`src/rtl/fp_pkg.sv`:
```
// Shared FP32 definitions for the sequential floating-point engines.
package fp_pkg;

  typedef enum logic [2:0] {
    IDLE,
    UNPACK,
    MULTIPLY,
    NORMALIZE,
    ROUND,
    PACK,
    DONE
  } state_t;

  localparam int EXP_W     = 8;
  localparam int FRAC_W    = 23;
  localparam int FP32_BIAS = 127;

  localparam logic [31:0] QNAN    = 32'h7FC00000;
  localparam logic [31:0] POS_INF = 32'h7F800000;

endpackage

```
`src/rtl/fp_round_rne.sv`:
```
// Round-to-nearest-even on a 23-bit fraction; a carry out bumps the exponent.
module fp_round_rne
  import fp_pkg::*;
#(
  parameter int XW = 10
) (
  input  logic [FRAC_W-1:0] frac,
  input  logic              guard,
  input  logic              sticky,
  input  logic [XW-1:0]     exp,
  output logic [FRAC_W-1:0] frac_out,
  output logic [XW-1:0]     exp_out
);

  logic [FRAC_W:0] sum;

  // On carry out the low bits are already zero, which is the required frac=0.
  always_comb begin
    sum      = {1'b0, frac} + {{FRAC_W{1'b0}}, guard & (sticky | frac[0])};
    frac_out = sum[FRAC_W-1:0];
    exp_out  = exp + XW'(sum[FRAC_W]);
  end

endmodule

```
`src/rtl/fp_mul_shift_add_fsm_32bit.sv`:
```
// Sequential FP32 multiplier using iterative shift-add with a start/done handshake.
// Define FP_MUL_SPECIALS_EN to detect zero/denormal/inf/NaN and saturate/flush the exponent.
module fp_mul_shift_add_fsm_32bit #(
  parameter int BIAS          = 127,
  parameter int BITS_PER_STEP = 1
) (
  input  logic        clk,
  input  logic        rst,
  input  logic        start,
  input  logic [31:0] a,
  input  logic [31:0] b,
  output logic [31:0] result,
  output logic        done
);
  import fp_pkg::*;

  localparam int STEPS = 24 / BITS_PER_STEP;
`ifdef FP_MUL_SPECIALS_EN
  localparam int XW = 10;
`else
  // Without specials the exponent wraps mod 256, so 8 bits carry the whole result.
  localparam int XW = 8;
`endif

  state_t              state;
  logic [23:0]         ma;
  logic [23:0]         mb;
  logic [47:0]         prod;
  logic [47:0]         partial;
  logic                sign;
  logic [XW-1:0]       exp_sum;
  logic [XW-1:0]       exp_n;
  logic [XW-1:0]       exp_r;
  logic [XW-1:0]       exp_rnd;
  logic [4:0]          count;
  logic [FRAC_W-1:0]   frac_n;
  logic [FRAC_W-1:0]   frac_r;
  logic [FRAC_W-1:0]   frac_rnd;
  logic                guard;
  logic                sticky;

  always_comb begin
    partial = 48'(ma) * 48'(mb[BITS_PER_STEP-1:0]);
  end

  fp_round_rne #(.XW(XW)) u_round (
    .frac     (frac_n),
    .guard    (guard),
    .sticky   (sticky),
    .exp      (exp_n),
    .frac_out (frac_rnd),
    .exp_out  (exp_rnd)
  );

`ifdef FP_MUL_SPECIALS_EN
  logic a_nan, b_nan, a_inf, b_inf, a_zero, b_zero, op_sign;

  always_comb begin
    a_nan   = (a[30:23] == 8'hFF) && (a[22:0] != 23'd0);
    b_nan   = (b[30:23] == 8'hFF) && (b[22:0] != 23'd0);
    a_inf   = (a[30:23] == 8'hFF) && (a[22:0] == 23'd0);
    b_inf   = (b[30:23] == 8'hFF) && (b[22:0] == 23'd0);
    a_zero  = (a[30:23] == 8'h00);
    b_zero  = (b[30:23] == 8'h00);
    op_sign = a[31] ^ b[31];
  end
`endif

  always_ff @(posedge clk) begin
    if (rst) begin
      state   <= IDLE;
      ma      <= '0;
      mb      <= '0;
      prod    <= '0;
      sign    <= 1'b0;
      exp_sum <= '0;
      exp_n   <= '0;
      exp_r   <= '0;
      count   <= '0;
      frac_n  <= '0;
      frac_r  <= '0;
      guard   <= 1'b0;
      sticky  <= 1'b0;
      result  <= '0;
      done    <= 1'b0;
    end else begin
      case (state)
        IDLE: begin
          if (start) state <= UNPACK;
        end
        UNPACK: begin
          ma      <= {1'b1, a[22:0]};
          mb      <= {1'b1, b[22:0]};
          sign    <= a[31] ^ b[31];
          exp_sum <= XW'({2'b00, a[30:23]} + {2'b00, b[30:23]} - 10'(BIAS));
          prod    <= '0;
          count   <= '0;
          state   <= MULTIPLY;
`ifdef FP_MUL_SPECIALS_EN
          // Special operands bypass the datapath and complete immediately.
          if (a_nan || b_nan || (a_inf && b_zero) || (b_inf && a_zero)) begin
            result <= QNAN;
            done   <= 1'b1;
            state  <= DONE;
          end else if (a_inf || b_inf) begin
            result <= {op_sign, POS_INF[30:0]};
            done   <= 1'b1;
            state  <= DONE;
          end else if (a_zero || b_zero) begin
            result <= {op_sign, 31'd0};
            done   <= 1'b1;
            state  <= DONE;
          end
`endif
        end
        MULTIPLY: begin
          prod  <= prod + (partial << (int'(count) * BITS_PER_STEP));
          mb    <= mb >> BITS_PER_STEP;
          count <= count + 5'd1;
          if (count == 5'(STEPS - 1)) state <= NORMALIZE;
        end
        NORMALIZE: begin
          if (prod[47]) begin
            frac_n <= prod[46:24];
            guard  <= prod[23];
            sticky <= |prod[22:0];
            exp_n  <= exp_sum + XW'(1);
          end else begin
            frac_n <= prod[45:23];
            guard  <= prod[22];
            sticky <= |prod[21:0];
            exp_n  <= exp_sum;
          end
          state <= ROUND;
        end
        ROUND: begin
          frac_r <= frac_rnd;
          exp_r  <= exp_rnd;
          state  <= PACK;
        end
        PACK: begin
`ifdef FP_MUL_SPECIALS_EN
          if ($signed(exp_r) >= $signed(10'd255)) begin
            result <= {sign, POS_INF[30:0]};
          end else if ($signed(exp_r) < $signed(10'd1)) begin
            result <= {sign, 31'd0};
          end else begin
            result <= {sign, exp_r[7:0], frac_r};
          end
`else
          result <= {sign, exp_r, frac_r};
`endif
          done  <= 1'b1;
          state <= DONE;
        end
        DONE: begin
          if (!start) begin
            done  <= 1'b0;
            state <= IDLE;
          end
        end
        default: state <= IDLE;
      endcase
    end
  end

endmodule
```
`config.mk`:
```
export PLATFORM = asap7
export DESIGN_NAME = fp_mul_shift_add_fsm_32bit
export DESIGN_NICKNAME = d
export VERILOG_FILES = /design/src/rtl/fp_pkg.sv /design/src/rtl/fp_round_rne.sv /design/src/rtl/fp_mul_shift_add_fsm_32bit.sv
export SDC_FILE = /design/constraint.sdc
export NUM_CORES = 1
export LEC_CHECK = 0
export BUFFER_PORTS_ARGS = -buffer_cell BUFx2_ASAP7_75t_R
export CAP_MARGIN = 10
export CORE_MARGIN = 1
export CORE_UTILIZATION = 60
export CORNER = BC
export DETAILED_ROUTE_END_ITERATION = 12
export GPL_TIMING_DRIVEN = 0
export HOLD_SLACK_MARGIN = 5.0
export PLACE_DENSITY = 0.79
export SYNTH_ARGS = -nofsm -noshare
export SYNTH_HDL_FRONTEND = slang
export SYNTH_SLANG_ARGS = --single-unit
```
`constraint.sdc`:
```
# times in ps, capacitances in fF
create_clock -name clk -period 710 [get_ports clk]
set_input_delay 71 -clock clk [delete_from_list [all_inputs] [get_ports clk]]
set_output_delay 71 -clock clk [all_outputs]
set_load 0.5 [all_outputs]
```
`asap7_excerpts/config.mk`:
```
# Some lines of asap7/config.mk
# The design's config.mk overrides what is set with ?=.
export DONT_USE_CELLS          = *x1p*_ASAP7* *xp*_ASAP7*
export DONT_USE_CELLS          += SDF* ICG*
export PLACE_DENSITY ?= 0.60
export MIN_ROUTING_LAYER       ?= M2
export MIN_CLK_ROUTING_LAYER   ?= M4
export MAX_ROUTING_LAYER       ?= M7
```
`asap7_excerpts/tech.lef`:
```
# Some lines of asap7/lef/asap7_tech_1x_201209.lef
LAYER M2
  TYPE ROUTING ;
  DIRECTION HORIZONTAL ;
  WIDTH 0.018 ;
  PITCH 0.045 0.036 ;
END M2
LAYER M3
  TYPE ROUTING ;
  DIRECTION VERTICAL ;
  PITCH 0.036 ;
  WIDTH 0.018 ;
END M3
LAYER M4
  TYPE ROUTING ;
  DIRECTION HORIZONTAL ;
  PITCH 0.048 ;
  WIDTH 0.024 ;
END M4
LAYER M5
  TYPE ROUTING ;
  DIRECTION VERTICAL ;
  PITCH 0.048 ;
  WIDTH 0.024 ;
END M5
LAYER M6
  TYPE ROUTING ;
  DIRECTION HORIZONTAL ;
  PITCH 0.064 ;
  WIDTH 0.032 ;
END M6
LAYER M7
  TYPE ROUTING ;
  DIRECTION VERTICAL ;
  PITCH 0.064 ;
  WIDTH 0.032 ;
  TYPE ROUTING ;
  DIRECTION VERTICAL ;
END M7
# Some lines of asap7/lef/asap7sc7p5t_28_R_1x_220121a.lef
SITE asap7sc7p5t
  CLASS CORE ;
  SIZE 0.054 BY 0.270 ;
END asap7sc7p5t
```
`asap7_excerpts/setRC.tcl`:
```
# Some lines of asap7/setRC.tcl
# kohm/um and fF/um, for estimates until the routed wires are extracted.
set_layer_rc -layer M2 -resistance 4.62311E-02 -capacitance 1.84542E-01
set_layer_rc -layer M3 -resistance 3.63251E-02 -capacitance 1.53955E-01
set_layer_rc -layer M4 -resistance 2.03083E-02 -capacitance 1.89434E-01
set_layer_rc -layer M5 -resistance 1.93005E-02 -capacitance 1.71593E-01
set_layer_rc -layer M6 -resistance 1.18619E-02 -capacitance 1.76146E-01
set_layer_rc -layer M7 -resistance 1.25311E-02 -capacitance 1.47030E-01
set_wire_rc -signal -resistance 3.23151E-02 -capacitance 1.73323E-01
set_wire_rc -clock -resistance 5.13971E-02 -capacitance 1.44549E-01
```
`asap7_excerpts/cells.lib`:
```
/* An excerpt, not the whole library; the values are those that the flow read. Cells: for some kinds
   of gate, the type with the most total area after synthesis of run 1. It also covers part of the
   worst setup path after synthesis of run 1. Some of that path's arcs have their delay table, with
   only the index points near the path's slews and loads. Units and nominal conditions, the same in
   each file, are given once. Everything else is left out. */
/* asap7/lib/NLDM/asap7sc7p5t_OA_RVT_FF_nldm_211120.lib.gz */
library (asap7sc7p5t_OA_RVT_FF_nldm_211120) {
  delay_model : table_lookup;
  capacitive_load_unit (1,ff);
  leakage_power_unit : "1pW";
  time_unit : "1ps";
  voltage_unit : "1V";
  input_threshold_pct_fall : 50;
  input_threshold_pct_rise : 50;
  nom_temperature : 0;
  nom_voltage : 0.77;
  output_threshold_pct_fall : 50;
  output_threshold_pct_rise : 50;
  slew_lower_threshold_pct_fall : 10;
  slew_lower_threshold_pct_rise : 10;
  slew_upper_threshold_pct_fall : 90;
  slew_upper_threshold_pct_rise : 90;
  operating_conditions (PVT_0P77V_0C) {
    process : 1;
    temperature : 0;
    voltage : 0.77;
  }
  lu_table_template (delay_template_7x7_x1) {
    variable_1 : input_net_transition;
    variable_2 : total_output_net_capacitance;
  }
  cell (OA211x2_ASAP7_75t_R) {
    area : 0.11664;
    leakage_power () {
      value : 109.87;
    }
    pin (Y) {
      direction : output;
      function : "(A1 * B * C) + (A2 * B * C)";
      timing () {
        related_pin : "A2";
        timing_sense : positive_unate;
        timing_type : combinational;
        cell_rise (delay_template_7x7_x1) {
          index_1 ("5, 10");
          index_2 ("1.44, 2.88");
          values ( \
            "18.9111, 21.8162", \
            "20.1129, 22.9737" \
          );
        }
      }
    }
    pin (A1) {
      direction : input;
      capacitance : 0.541166;
      rise_capacitance : 0.536639;
      fall_capacitance : 0.541166;
    }
    pin (A2) {
      direction : input;
      capacitance : 0.570419;
      rise_capacitance : 0.570067;
      fall_capacitance : 0.570419;
    }
    pin (B) {
      direction : input;
      capacitance : 0.437017;
      rise_capacitance : 0.437017;
      fall_capacitance : 0.430291;
    }
    pin (C) {
      direction : input;
      capacitance : 0.447261;
      rise_capacitance : 0.447261;
      fall_capacitance : 0.439142;
    }
  }
}
/* asap7/lib/NLDM/asap7sc7p5t_SIMPLE_RVT_FF_nldm_211120.lib.gz */
library (asap7sc7p5t_SIMPLE_RVT_FF_nldm_250407) {
  lu_table_template (delay_template_7x7) {
    variable_1 : input_net_transition;
    variable_2 : total_output_net_capacitance;
  }
  cell (OR2x2_ASAP7_75t_R) {
    area : 0.08748;
    pin (Y) {
      direction : output;
      function : "(A) + (B)";
      timing () {
        related_pin : "B";
        timing_sense : positive_unate;
        timing_type : combinational;
        cell_fall (delay_template_7x7) {
          index_1 ("5, 10, 20");
          index_2 ("1.44, 2.88, 5.76");
          values ( \
            "16.225, 18.6723, 22.7741", \
            "17.7157, 20.1673, 24.2669", \
            "20.7449, 23.1828, 27.2918" \
          );
        }
      }
    }
    pin (A) {
      direction : input;
      capacitance : 0.574119;
      rise_capacitance : 0.561511;
      fall_capacitance : 0.574119;
    }
    pin (B) {
      direction : input;
      capacitance : 0.572042;
      rise_capacitance : 0.572042;
      fall_capacitance : 0.571471;
    }
  }
  cell (OR3x1_ASAP7_75t_R) {
    area : 0.08748;
    pin (Y) {
      direction : output;
      function : "(A) + (B) + (C)";
      timing () {
        related_pin : "C";
        timing_sense : positive_unate;
        timing_type : combinational;
        cell_fall (delay_template_7x7) {
          index_1 ("5, 10, 20, 40");
          index_2 ("1.44, 2.88, 5.76");
          values ( \
            "22.3152, 26.5745, 33.9556", \
            "23.1986, 27.4568, 34.8433", \
            "24.8895, 29.1497, 36.5426", \
            "27.5249, 31.9081, 39.4055" \
          );
        }
      }
    }
    pin (A) {
      direction : input;
      capacitance : 0.653695;
      rise_capacitance : 0.653695;
      fall_capacitance : 0.652467;
    }
    pin (B) {
      direction : input;
      capacitance : 0.613187;
      rise_capacitance : 0.60146;
      fall_capacitance : 0.613187;
    }
    pin (C) {
      direction : input;
      capacitance : 0.646268;
      rise_capacitance : 0.633163;
      fall_capacitance : 0.646268;
    }
  }
  cell (OR5x1_ASAP7_75t_R) {
    area : 0.11664;
    pin (Y) {
      direction : output;
      function : "(A) + (B) + (C) + (D) + (E)";
      timing () {
        related_pin : "B";
        timing_sense : positive_unate;
        timing_type : combinational;
        cell_fall (delay_template_7x7) {
          index_1 ("20, 40");
          index_2 ("2.88, 5.76, 11.52");
          values ( \
            "38.9584, 47.469, 62.2066", \
            "43.0967, 51.6327, 66.4131" \
          );
        }
      }
    }
    pin (A) {
      direction : input;
      capacitance : 0.56734;
      rise_capacitance : 0.56734;
      fall_capacitance : 0.565436;
    }
    pin (B) {
      direction : input;
      capacitance : 0.522478;
      rise_capacitance : 0.511084;
      fall_capacitance : 0.522478;
    }
    pin (C) {
      direction : input;
      capacitance : 0.520474;
      rise_capacitance : 0.508527;
      fall_capacitance : 0.520474;
    }
    pin (D) {
      direction : input;
      capacitance : 0.52088;
      rise_capacitance : 0.508005;
      fall_capacitance : 0.52088;
    }
    pin (E) {
      direction : input;
      capacitance : 0.561649;
      rise_capacitance : 0.547954;
      fall_capacitance : 0.561649;
    }
  }
  cell (XNOR2x2_ASAP7_75t_R) {
    area : 0.16038;
    cell_leakage_power : 154.365;
    leakage_power () {
      value : 154.365;
    }
    pin (Y) {
      direction : output;
      function : "(A * B) + (!A * !B)";
    }
    pin (A) {
      direction : input;
      capacitance : 1.08224;
      rise_capacitance : 1.07583;
      fall_capacitance : 1.08224;
    }
    pin (B) {
      direction : input;
      capacitance : 1.01434;
      rise_capacitance : 1.01434;
      fall_capacitance : 0.918217;
    }
  }
  cell (XOR2x2_ASAP7_75t_R) {
    area : 0.16038;
    pin (Y) {
      direction : output;
      function : "(A * !B) + (!A * B)";
      timing () {
        related_pin : "B";
        timing_sense : non_unate;
        timing_type : combinational;
        cell_rise (delay_template_7x7) {
          index_1 ("5, 10, 20, 40");
          index_2 ("1.44, 2.88, 5.76");
          values ( \
            "23.7563, 26.3745, 30.8549", \
            "25.3921, 28.0178, 32.4869", \
            "28.3523, 30.9757, 35.4471", \
            "32.7811, 35.3928, 39.8584" \
          );
        }
      }
    }
    pin (A) {
      direction : input;
      capacitance : 0.995826;
      rise_capacitance : 0.918719;
      fall_capacitance : 0.995826;
    }
    pin (B) {
      direction : input;
      capacitance : 1.08174;
      rise_capacitance : 1.08174;
      fall_capacitance : 1.0752;
    }
  }
}
/* asap7/lib/NLDM/asap7sc7p5t_SEQ_RVT_FF_nldm_220123.lib */
library (asap7sc7p5t_SEQ_RVT_FF_nldm_220123) {
  lu_table_template (delay_template_7x7) {
    variable_1 : input_net_transition;
    variable_2 : total_output_net_capacitance;
  }
  cell (DFFHQNx1_ASAP7_75t_R) {
    area : 0.2916;
    leakage_power () {
      value : 150.698;
    }
    pin (QN) {
      direction : output;
      function : "IQN";
      timing () {
        related_pin : "CLK";
        timing_sense : non_unate;
        timing_type : rising_edge;
        cell_fall (delay_template_7x7) {
          index_1 ("5, 10");
          index_2 ("1.44, 2.88, 5.76");
          values ( \
            "35.789, 41.5655, 50.4255", \
            "37.3171, 43.095, 51.954" \
          );
        }
      }
    }
    pin (CLK) {
      direction : input;
      capacitance : 0.52201;
      rise_capacitance : 0.517449;
      fall_capacitance : 0.52201;
    }
    pin (D) {
      direction : input;
      capacitance : 0.62135;
      rise_capacitance : 0.62135;
      fall_capacitance : 0.619256;
    }
    ff (IQN,IQNN) {
      clocked_on : "CLK";
      next_state : "!D";
    }
  }
}
```
Use of the excerpt's cells after synthesis of run 1
- cells by type (cell ; number ; total area (sq um)):
    DFFHQNx1 ; 210 ; 61.236
    OA211x2 ; 137 ; 15.980
    XNOR2x2 ; 83 ; 13.312
    OR2x2 ; 68 ; 5.949
    XOR2x2 ; 33 ; 5.293
    OR3x1 ; 59 ; 5.161
    OR5x1 ; 10 ; 1.166
    other types (35) ; 1262 ; 124.936
    all cells ; 1862 ; 233.032

Cell delays on the worst setup path before layout of run 1
Ideal clock, no wire load.
- path type: register to register
- launch clock arrival: 0.0 ps
- arcs (cell ; timing arc ; edge in and out ; slew at the input (ps) ; fanout ; load capacitance (fF) ; cell delay (ps) ; arrival at the output (ps)):
    DFFHQNx1 ; CLK -> QN ; rise -> fall ; 0.0 ; 6 ; 4.38 ; 44.7 ; 44.7
    OR5x1 ; B -> Y ; fall -> fall ; 31.8 ; 5 ; 3.96 ; 44.6 ; 89.3
    OR5x1 ; E -> Y ; fall -> fall ; 28.0 ; 5 ; 4.00 ; 46.4 ; 135.7
    OR3x2 ; C -> Y ; fall -> fall ; 28.1 ; 4 ; 3.40 ; 32.0 ; 167.7
    OR3x2 ; C -> Y ; fall -> fall ; 15.6 ; 4 ; 3.40 ; 30.0 ; 197.7
    OR3x1 ; C -> Y ; fall -> fall ; 15.5 ; 4 ; 3.40 ; 29.7 ; 227.4
    OR3x2 ; C -> Y ; fall -> fall ; 21.7 ; 5 ; 3.96 ; 32.0 ; 259.4
    OR5x1 ; E -> Y ; fall -> fall ; 16.9 ; 4 ; 3.41 ; 43.2 ; 302.6
    OR3x2 ; C -> Y ; fall -> fall ; 25.3 ; 4 ; 3.41 ; 31.6 ; 334.2
    OR3x1 ; C -> Y ; fall -> fall ; 15.5 ; 4 ; 3.40 ; 29.7 ; 364.0
    OR3x1 ; C -> Y ; fall -> fall ; 21.7 ; 3 ; 2.21 ; 27.4 ; 391.4
    OR2x2 ; B -> Y ; fall -> fall ; 16.2 ; 3 ; 2.74 ; 21.8 ; 413.2
    OR2x6 ; B -> Y ; fall -> fall ; 11.5 ; 4 ; 3.40 ; 20.3 ; 433.4
    OR3x1 ; C -> Y ; fall -> fall ; 8.8 ; 2 ; 1.71 ; 23.8 ; 457.2
    XOR2x2 ; B -> Y ; fall -> rise ; 13.8 ; 1 ; 0.57 ; 24.9 ; 482.2
    OA211x2 ; A2 -> Y ; rise -> rise ; 6.5 ; 1 ; 0.62 ; 17.6 ; 499.8
- arrival time: 499.8 ps
- data required time: 694.8 ps
- slack: 195.0 ps

==> flow_metrics.env, run 1 <==
export IMPL_run_status="finished clean"
export IMPL_worstSetupPathType="flip-flop to flip-flop"
export IMPL_cp_slowest_cell="DFFHQNx1"
export IMPL_vdd_drop_max_v=0.00189
export IMPL_first_pass_iters=5
export IMPL_placementRows=72
export IMPL_gr_usage_m3_pct=28.9
export IMPL_ff2ff_path_depth=15
export IMPL_hp_class="input port to flip-flop"
export IMPL_fin_nets=2062
export IMPL_path_clk_slew_ps=13
export IMPL_clock_sink_count=210
export IMPL_grt_busiest_layer="M2"
export IMPL_dr_wl_m3_um=2760
export IMPL_skew_ps=5.93
export IMPL_synth_area_leader_cell="DFFHQNx1"
export IMPL_postCtsSetupBuffers=0
export IMPL_finalMaxSlewViolations=0
export IMPL_wirelength_um=5980
export IMPL_p_comb_share_pct=17.1
export IMPL_max_stage_delay_ps=51
export IMPL_port_buffers=99
export IMPL_synth_seq_area_share_pct=26.3
export IMPL_synth_area_top_cells="DFFHQNx1, OA211x2, XNOR2x2"
export IMPL_critPathLaunchType="flip-flop"
export IMPL_hold_viol_final=0
export IMPL_die_x_um=21.7
export IMPL_p_sw_share_pct=26.5
export IMPL_endpoint="exp_r[7]"
export IMPL_m4_usage_pct=4.60
export IMPL_synthAdderAreaFrac_pct=2.05
export IMPL_layout_common_cells="BUFx2, DFFHQNx1, NAND2x1"
export IMPL_cp_buffers_inverters=0
export IMPL_wl_per_cell_um=2.78
export IMPL_wl_m2_um=2100
export IMPL_rsz0062_at_grt="no"
export IMPL_worstReg2RegStart="frac_n[0]"
export IMPL_pwr_share_clk_pct=38.7
export IMPL_seqPwrFrac_pct=44.2
export IMPL_yosys_area_share_simple_pct=24.4
export IMPL_syn_num_nets=1935
export IMPL_clock_latency_ps=76
export IMPL_synth_seq_cells=210
export IMPL_yosysWarnings=1
export IMPL_die_h_um=21.7
export IMPL_post_cts_resized=0
export IMPL_syn_area_per_cell_sq_um=0.125
export IMPL_powerDensity_mw_per_mm2=4330
export IMPL_grt_overflow_total=0
export IMPL_synth_top_area_share_pct=26.3
export IMPL_p_leak_nw=177
export IMPL_grt_pass1_wl_um=8960
export IMPL_utilization_pct=65.8
export IMPL_worstMarginPinSlew_ps=77.6
export IMPL_synthCells=1862
export IMPL_drt_iter0_drc=550
export IMPL_path_depth=15
export IMPL_crit_path_max_fanout=6
export IMPL_r2r_end="exp_r[7]"
export IMPL_crit_family="simple AND/OR/NAND/NOR gates"
export IMPL_async_flop_share_pct=0
export IMPL_synth_compound_area_share_pct=32.7
export IMPL_cts_buffers=26
export IMPL_r2r_slack_ps=169
export IMPL_cp_cell_sequence="OR5x1 -> OR5x1 -> OR3x2 -> OR3x2 -> OR3x1 -> OR3x2 -> OR5x1 -> OR3x2 -> OR3x1 -> OR3x1 -> OR2x2 -> OR2x6 -> OR3x1 -> XOR2x2 -> OA211x2"
export IMPL_critPathLaunch="frac_n[0]"
export IMPL_period_needed_ps=541
export IMPL_synthXorXnorAreaFrac_pct=7.98
export IMPL_syn_to_final_growth_pct=7.95
export IMPL_syn_cell_area_sq_um=233
export IMPL_ios=100
export IMPL_final_setup_tns_ps=0
export IMPL_required_ps=775
export IMPL_clk_path_buf_depth=3
export IMPL_routed_via_count=18900
export IMPL_cts_tree="done"
export IMPL_wl_m4_um=926
export IMPL_grt_max_degree=13
export IMPL_yosysUniqueCellTypes=42
export IMPL_fin_crit_sh_pct=76.2
export IMPL_die_area_sq_um=471
export IMPL_grt_total_usage_pct=14.7
export IMPL_antenna_left=0
export IMPL_grt_pass1_vias=16500
export IMPL_drive_gt1_share_pct=43.9
export IMPL_setup_violations_final=0
export IMPL_antenna_cells=0
export IMPL_fill_cells=1999
export IMPL_start_util_pct=61.0
export IMPL_cts_hold_buffers_added=0
export IMPL_root_buffer="BUFx4"
export IMPL_dp_hpwl_um=4660
export IMPL_switching_power_mw=0.289
export IMPL_gp_congestion=0.695
export IMPL_gr_usage_m2_pct=35.4
export IMPL_cts_max_level=1
export IMPL_viasPerCell=8.78
export IMPL_endpoint_kind="flip-flop"
export IMPL_max_freq_ghz=1.85
export IMPL_crit_arrival_ps=606
export IMPL_synth_comb_area_leader="compound AO/OA/AOI/OAI gates"
export IMPL_intPower_mw=0.800
export IMPL_drc_errors=0
export IMPL_coreArea_sq_um=382
export IMPL_mostFrequentLayoutCell="BUFx2"
export IMPL_max_slew_margin_rel_pct=75.7
export IMPL_maxCapViolCount=0
export IMPL_synth_ff_type="DFFHQNx1"
[routing by layer]
layer / share of wire, % / up-vias
M4: 15 / 182
M2: 35 / 10200
M3: 46 / 1599
M6: 0.067 / 0
M1: - / 6925
M7: 0 / -
M5: 3.1 / 10
[worst min-delay path by stage]
stage | start | end | slack (ps) | cells past startpoint
6_report | a[14] | ma[14] | 15 | 2
3_5_place_dp | mb[2] | mb[1] | 40 | 1
2_1_floorplan | mb[1] | mb[0] | 38 | 1
5_1_grt | a[14] | ma[14] | 10 | 2
3_3_place_gp | mb[2] | mb[1] | 39 | 1
4_1_cts | a[16] | ma[16] | 12 | 2
[sequential cells by signal (all words and copies together), names as in the netlist]
register / count
sign: 1
frac_r: 23
exp_r: 8
result: 32
frac_n: 23
ma: 24
prod: 48
mb: 24
done: 1
count: 5
guard: 1
exp_n: 8
sticky: 1
state: 3
exp_sum: 8
[through the flow]
step	setup slack, ps	instances	hold slack, ps	instance area [sq um]	total power [mW]
global placement	177	2105	39.0	244	0.677
global route	159	2151	10.3	252	1.11
finish	169	2151	15.4	252	1.09
floorplan	195	1862	38.2	233	0.642
CTS	175	2151	12.4	252	1.09
detailed placement	171	2105	39.5	244	0.678
[worst register-to-register path: stages (launching register included)]
cell and delay [ps]:
DFFHQNx1 51, OR5x1 48, OR5x1 49, OR3x2 34, OR3x2 31, OR3x1 31
OR3x2 34, OR5x1 47, OR3x2 34, OR3x1 32, OR3x1 30, OR2x2 23
OR2x6 21, OR3x1 25, XOR2x2 25, OA211x2 18
[cell usage after synthesis (25+ instances only)]
master      n
DFFHQNx1  210
NAND2x1   145
OA211x2   137
BUFx2     132
INVx1     131
AND2x2    112
OA21x2     96
AO21x1     94
NOR2x1     92
XNOR2x2    83
OR2x2      68
AND3x1     64
OR3x1      59
AOI21x1    52
AOI211x1   40
OAI21x1    40
AO22x1     37
XOR2x2     33
MAJx2      27
OR4x1      25
[layout make-up]
cell class	count	area, sq um	share of cell area, %
Multi-Input combinational cell	1389	156	62.2
Sequential cell	210	61.2	24.3
Buffer	132	9.62	3.83
Timing Repair Buffer	99	7.22	2.87
Clock buffer	44	6.97	2.77
Inverter	131	5.73	2.28
Tap cell	144	4.20	1.67
Clock inverter	2	0.146	0.0580
[cells by family (layout without fill, tap and decap cells)]
logic type	count (synthesis)	count (layout)
AND/OR/NAND/NOR	622	622
AO/OA/AOI/OAI	618	618
buffers and inverters	263	408
flip-flops	210	210
XOR/XNOR	116	116
adder cells (fa/ha/maj)	33	33
[power groups by stage]
stage               clock, mW  combinational [mW]  sequential (mW)
floorplan                   0               0.149            0.494
global placement            0               0.181            0.495
detailed placement          0               0.183            0.495
CTS                     0.422               0.183            0.482
global route            0.438               0.191            0.482
finish                  0.422               0.186            0.481
Note: power is estimated with default switching activity, not from simulation.
==> run 2: changes to the inputs <==
ABC_AREA = 1   (was default)
PLACE_DENSITY = 0.78   (was 0.79)
clock period = 522 ps   (was 710 ps; I/O delays follow)
==> run 2 against run 1 <==
Net effect:
- sequential power grew 87%
- synthesized area grew 27%
- sequential share of layout area shrank 4.9 points
- critical endpoint is now prod[40]
- largest cell class unchanged
==> flow_metrics.env, run 2 <==
export IMPL_port_buffers=99
export IMPL_routed_via_count=23000
export IMPL_drt_iter0_drc=382
export IMPL_vdd_drop_max_v=0.00400
export IMPL_clock_sink_count=210
export IMPL_synth_seq_cells=210
export IMPL_antenna_left=0
export IMPL_synth_top_area_share_pct=20.7
export IMPL_crit_family="simple AND/OR/NAND/NOR gates"
export IMPL_crit_arrival_ps=455
export IMPL_endpoint_kind="flip-flop"
export IMPL_wirelength_um=7390
export IMPL_max_freq_ghz=2.48
export IMPL_fin_nets=2794
export IMPL_design_area_sq_um=315
export IMPL_largestRegisters="prod x48, result x32"
export IMPL_coreArea_sq_um=484
export IMPL_placementRows=81
export IMPL_start_util_pct=61.2
export IMPL_hp_class="input port to flip-flop"
export IMPL_hold_viol_final=0
export IMPL_cts_tree="done"
export IMPL_async_flop_share_pct=0
export IMPL_worstMarginPinSlew_ps=80.2
export IMPL_die_area_sq_um=586
export IMPL_drc_errors=0
export IMPL_dp_hpwl_um=6290
export IMPL_dp_cells=2847
export IMPL_top_register="prod"
export IMPL_clock_latency_ps=66
export IMPL_required_ps=574
export IMPL_worstSetupPathType="flip-flop to flip-flop"
export IMPL_syn_to_final_growth_pct=6.38
export IMPL_cp_slowest_cell="DFFHQNx1"
export IMPL_antenna_cells=0
export IMPL_synth_area_top_cells="DFFHQNx1, AOI21x1, OAI21x1"
export IMPL_worst_hold_slack_ps=11.8
export IMPL_wl_per_cell_um=2.56
export IMPL_gp_congestion=0.684
export IMPL_yosysUniqueCellTypes=37
export IMPL_grt_pass1_wl_um=11300
export IMPL_fill_cells=2611
export IMPL_die_h_um=24.2
export IMPL_max_slew_margin_rel_pct=74.9
export IMPL_cts_max_level=1
export IMPL_post_cts_resized=0
export IMPL_period_needed_ps=403
export IMPL_skew_ps=7.32
export IMPL_crit_path_max_fanout=10
export IMPL_syn_num_nets=2659
export IMPL_clk_path_buf_depth=3
export IMPL_synth_most_common_cell="AOI21x1"
export IMPL_grt_max_degree=26
export IMPL_synth_common_cells="AOI21x1, INVx1, OAI21x1, NAND2x1, DFFHQNx1"
export IMPL_final_setup_tns_ps=0
export IMPL_grt_total_usage_pct=15.1
export IMPL_largest_reg_flops=48
export IMPL_final_cells=2888
export IMPL_multiInputGateArea_sq_um=206
export IMPL_max_stage_delay_ps=38
export IMPL_root_buffer="BUFx8"
export IMPL_synth_seq_area_share_pct=20.7
export IMPL_cp_cell_sequence="BUFx4f -> BUFx3 -> NOR2x1 -> NAND2x1 -> NOR2x1 -> NAND2x1 -> OAI21x1 -> NOR2x1 -> OAI21x1 -> NAND2x1 -> NOR2x1 -> AND2x2 -> NAND2x1 -> NOR2x1 -> INVx1 -> AOI21x1 -> NOR3x1 -> OAI21x1 -> AOI21x1"
export IMPL_synth_ff_type="DFFHQNx1"
export IMPL_yosysWarnings=1
export IMPL_dpl_instance_area_sq_um=308
export IMPL_critPathLaunchType="flip-flop"
export IMPL_syn_area_per_cell_sq_um=0.115
export IMPL_run_status="finished clean"
export IMPL_grt_pass1_vias=21000
export IMPL_seq_area_sq_um=61.2
export IMPL_path_clk_slew_ps=15
export IMPL_synth_area_leader_cell="DFFHQNx1"
export IMPL_crit_path_frequent_cell="NOR2x1"
export IMPL_p_leak_nw=213
export IMPL_grt_overflow_total=0
export IMPL_first_pass_iters=4
export IMPL_viasPerCell=7.97
export IMPL_die_x_um=24.2
export IMPL_synthCells=2586
export IMPL_rsz0062_at_grt="no"
export IMPL_cts_buffers=13
export IMPL_finalMaxSlewViolations=0
export IMPL_fin_crit_sh_pct=77.2
export IMPL_syn_cell_area_sq_um=296
export IMPL_cp_buffers_inverters=3
export IMPL_maxCapViolCount=0
export IMPL_powerDensity_mw_per_mm2=10100
export IMPL_layout_common_cells="AOI21x1, INVx1, OAI21x1"
export IMPL_drive_gt1_share_pct=24.8
export IMPL_mostFrequentLayoutCell="AOI21x1"
export IMPL_ios=100
export IMPL_setup_violations_final=0
run 2: cell types whose count changed in the layout (fill, tap and decap cells not counted), moves of 58 or more:
cell,previous run,this run
AOI21x1,52,402
OAI21x1,40,309
INVx1,131,365
NAND2x1,145,292
NOR2x1,92,181
OA211x2,137,51
XNOR2x2,83,5
OR2x2,68,3
NAND3x1,8,72
OR3x1,59,1
run 2: worst register-to-register path, stage by stage, from the launching register on:
cell and delay (ps):
DFFHQNx1 38, BUFx4f 21, BUFx3 30, NOR2x1 25, NAND2x1 29, NOR2x1 26, NAND2x1 27, OAI21x1 24
NOR2x1 14, OAI21x1 9, NAND2x1 18, NOR2x1 20, AND2x2 23, NAND2x1 16, NOR2x1 17, INVx1 11
AOI21x1 9, NOR3x1 11, OAI21x1 12, AOI21x1 11
run 2: power by group:
| group | switching, mW | internal [mW] |
|---|---|---|
| registers | 0.0907 | 0.808 |
| logic | 1.13 | 0.643 |
| clock network | 0.227 | 0.272 |
| total | 1.45 | 1.72 |
run 2: timing repair:
action,CTS,global route
hold endpoints to repair,21,0
hold buffers,21,0
setup buffers,0,0
run 2: layout make-up:
| cell class | count | area share [%] |
|---|---|---|
| Timing Repair Buffer | 120 | 2.78 |
| Tap cell | 162 | 1.50 |
| Clock inverter | 2 | 0.157 |
| Inverter | 375 | 5.28 |
| Clock buffer | 18 | 1.57 |
| Multi-Input combinational cell | 1868 | 65.5 |
| Sequential cell | 210 | 19.4 |
| Buffer | 133 | 3.76 |
run 2: per-stage QoR:
step | util, % | worst slack [ps] | total power [mW]
finish | 65.1 | 119 | 3.17
detailed placement | 63.6 | 133 | 2.67
floorplan | - | 179 | 2.45
global route | 65.1 | 107 | 3.25
CTS | 65.1 | 131 | 3.16
global placement | 63.6 | 134 | 2.66
run 2: final timing paths:
check	start	to	slack [ps]	depth (start not counted)
worst min register to register	exp_sum[5]	exp_sum[5]	36	1
worst max-delay path	count[1]	prod[40]	119	19
worst max register to register	count[1]	prod[40]	119	19
worst min-delay path	a[23]	exp_sum[0]	12	3
run 2: cell families (layout without fill, tap and decap cells):
logic type / after synthesis / count (layout) / share of synthesized area [%]
simple gates: 731 / 731 / 25.2
xor+xnor: 80 / 80 / 4.33
flops: 210 / 210 / 20.7
buf+inv: 508 / 648 / 9.61
compound gates: 1050 / 1050 / 39.7
fa+ha+maj: 7 / 7 / 0.458
run 2: routing by layer:
layer | wire length [um] | up-vias | GRT usage [%]
M1 | - | 8827 | -
M2 | 2430 | 12400 | 33.1
M3 | 3680 | 1593 | 32.0
M4 | 1030 | 162 | 5.16
M5 | 238 | 6 | 3.15
M6 | 6 | 2 | 0
M7 | 1 | - | 0
==> run 3: changes to the inputs <==
clock period = 404 ps   (was 522 ps; I/O delays follow)
==> run 3 against run 2 <==
Net effect:
- global-route usage grew 0.090 points
- fmax grew 2.1%
- combinational power grew 31%
- hold slack lost 4.2 ps
- sequential power grew 29%
- utilization grew 0.75 points
- critical path type unchanged
- largest cell class unchanged
- largest power group unchanged
==> flow_metrics.env, run 3 (synthesized netlist as in run 2, its figures left out) <==
export IMPL_run_status="finished clean"
export IMPL_wl_per_cell_um=2.55
export IMPL_crit_arrival_ps=447
export IMPL_drt_iter0_drc=427
export IMPL_grt_total_usage_pct=15.2
export IMPL_coreArea_sq_um=484
export IMPL_layout_common_cells="AOI21x1, INVx1, OAI21x1"
export IMPL_skew_ps=6.51
export IMPL_viasPerCell=7.94
export IMPL_cp_buffers_inverters=4
export IMPL_antenna_left=0
export IMPL_critPathLaunchType="flip-flop"
export IMPL_worstSetupPathType="flip-flop to flip-flop"
export IMPL_setup_violations_final=0
export IMPL_hp_start="b[5]"
export IMPL_required_ps=456
export IMPL_seqPwrFrac_pct=28.1
export IMPL_port_buffers=99
export IMPL_powerDensity_mw_per_mm2=13000
export IMPL_fin_crit_sh_pct=97.7
export IMPL_cp_slowest_cell="DFFHQNx1"
export IMPL_cts_buffers=13
export IMPL_critPathLaunch="mb[0]"
export IMPL_p_sw_share_pct=45.6
export IMPL_die_area_sq_um=586
export IMPL_dr_wl_m3_um=3740
export IMPL_syn_to_final_growth_pct=7.61
export IMPL_start_util_pct=61.2
export IMPL_mostFrequentLayoutCell="AOI21x1"
export IMPL_wl_m2_um=2480
export IMPL_fin_nets=2833
export IMPL_max_freq_ghz=2.53
export IMPL_grt_max_degree=26
export IMPL_max_stage_delay_ps=38
export IMPL_first_pass_iters=4
export IMPL_maxCapViolCount=0
export IMPL_crit_path_frequent_cell="AOI21x1"
export IMPL_max_slew_margin_rel_pct=75.7
export IMPL_period_needed_ps=395
export IMPL_endpoint_kind="flip-flop"
export IMPL_drc_errors=0
export IMPL_grt_pass1_vias=21100
export IMPL_drive_gt1_share_pct=26.2
export IMPL_clock_latency_ps=65
export IMPL_pwr_share_clk_pct=15.6
export IMPL_top_register="prod"
export IMPL_ios=100
export IMPL_die_x_um=24.2
export IMPL_hold_viol_final=0
export IMPL_routed_via_count=23200
export IMPL_grt_pass1_wl_um=11300
export IMPL_clk_path_buf_depth=3
export IMPL_multiInputGateArea_sq_um=207
export IMPL_cp_cell_sequence="BUFx6f -> BUFx12f -> BUFx12f -> OAI21x1 -> AOI21x1 -> OAI21x1 -> NAND3x1 -> AOI21x1 -> XOR2x2 -> NOR2x2 -> NAND2x2 -> INVx1 -> NAND2x1 -> NOR2x1 -> NAND2x1 -> AOI21x1 -> NOR3x1 -> OAI21x1 -> AOI21x1"
export IMPL_placementRows=81
export IMPL_crit_path_max_fanout=10
export IMPL_cts_tree="done"
export IMPL_p_comb_share_pct=56.4
export IMPL_path_clk_slew_ps=14
export IMPL_final_setup_tns_ps=0
export IMPL_intPower_mw=2.25
export IMPL_wirelength_um=7470
export IMPL_p_leak_nw=217
export IMPL_vdd_drop_max_v=0.00575
export IMPL_design_area_sq_um=319
export IMPL_wl_m4_um=997
export IMPL_cts_max_level=1
export IMPL_crit_family="compound AO/OA/AOI/OAI gates"
export IMPL_finalMaxSlewViolations=0
export IMPL_gp_congestion=0.684
export IMPL_rsz0062_at_grt="yes"
export IMPL_dpl_instance_area_sq_um=308
export IMPL_die_h_um=24.2
export IMPL_clock_sink_count=210
export IMPL_fill_cells=2585
export IMPL_largestRegisters="prod x48, result x32"
export IMPL_switching_power_mw=1.89
export IMPL_root_buffer="BUFx8"
export IMPL_worstMarginPinSlew_ps=77.7
export IMPL_dp_hpwl_um=6290
export IMPL_hp_class="input port to flip-flop"
export IMPL_seq_area_sq_um=61.2
export IMPL_worstReg2RegStart="mb[0]"
export IMPL_grt_overflow_total=0
export IMPL_largest_reg_flops=48
export IMPL_antenna_cells=0
==> run 3: power groups by stage <==
stage               clock, mW  combinational, mW  sequential, mW
floorplan                   0               1.99            1.17
global placement            0               2.24            1.19
detailed placement          0               2.26            1.19
CTS                     0.647               2.28            1.16
global route            0.668               2.40            1.17
finish                  0.643               2.33            1.16
==> run 3: cell type report <==
class	count	share of cell area, %
Timing Repair Buffer	159	3.73
Clock buffer	18	1.55
Multi-Input combinational cell	1868	64.9
Clock inverter	2	0.156
Buffer	133	3.71
Sequential cell	210	19.2
Inverter	375	5.22
Tap cell	162	1.48
==> run 3: worst paths after layout <==
kind / endpoint / slack [ps] / cells after the start
worst max-delay path: prod[44] / 9 / 19
worst min-delay path: mb[5] / 8 / 4
worst max register to register: prod[44] / 9 / 19
worst min register to register: exp_sum[5] / 36 / 1
==> run 3: layer usage <==
layer	track usage, %	share of wire (%)
M5	3.13	3.2
M6	0	0.11
M4	5.17	13
M3	32.3	50
M7	0	0
M2	33.2	33
==> run 3: tightest hold or removal path: stages <==
cell and delay (ps):
BUFx2 11, NAND2x1 7, OA211x2 17, AOI211x1 7
==> run 3: through the flow <==
| step | total power, mW | worst slack, ps | hold slack (ps) | utilization, % | cells |
|---|---|---|---|---|---|
| after floorplan | 3.17 | 61.2 | 35.1 | - | 2586 |
| after global placement | 3.43 | 16.4 | 36.1 | 63.6 | 2847 |
| after detailed placement | 3.45 | 15.0 | 36.2 | 63.6 | 2847 |
| after CTS | 4.09 | 12.9 | 5.23 | 65.5 | 2914 |
| after global routing | 4.24 | -0.944 | 5.36 | 65.8 | 2927 |
| final | 4.14 | 9.36 | 7.61 | 65.8 | 2927 |
==> run 3: timing repair <==
item / 4_1_cts / 5_1_grt
resized for setup: 0 / 9
setup endpoints to repair: 0 / 16
setup buffers: 0 / 13
hold buffers: 47 / 0
endpoints found under the hold margin: 25 / 0
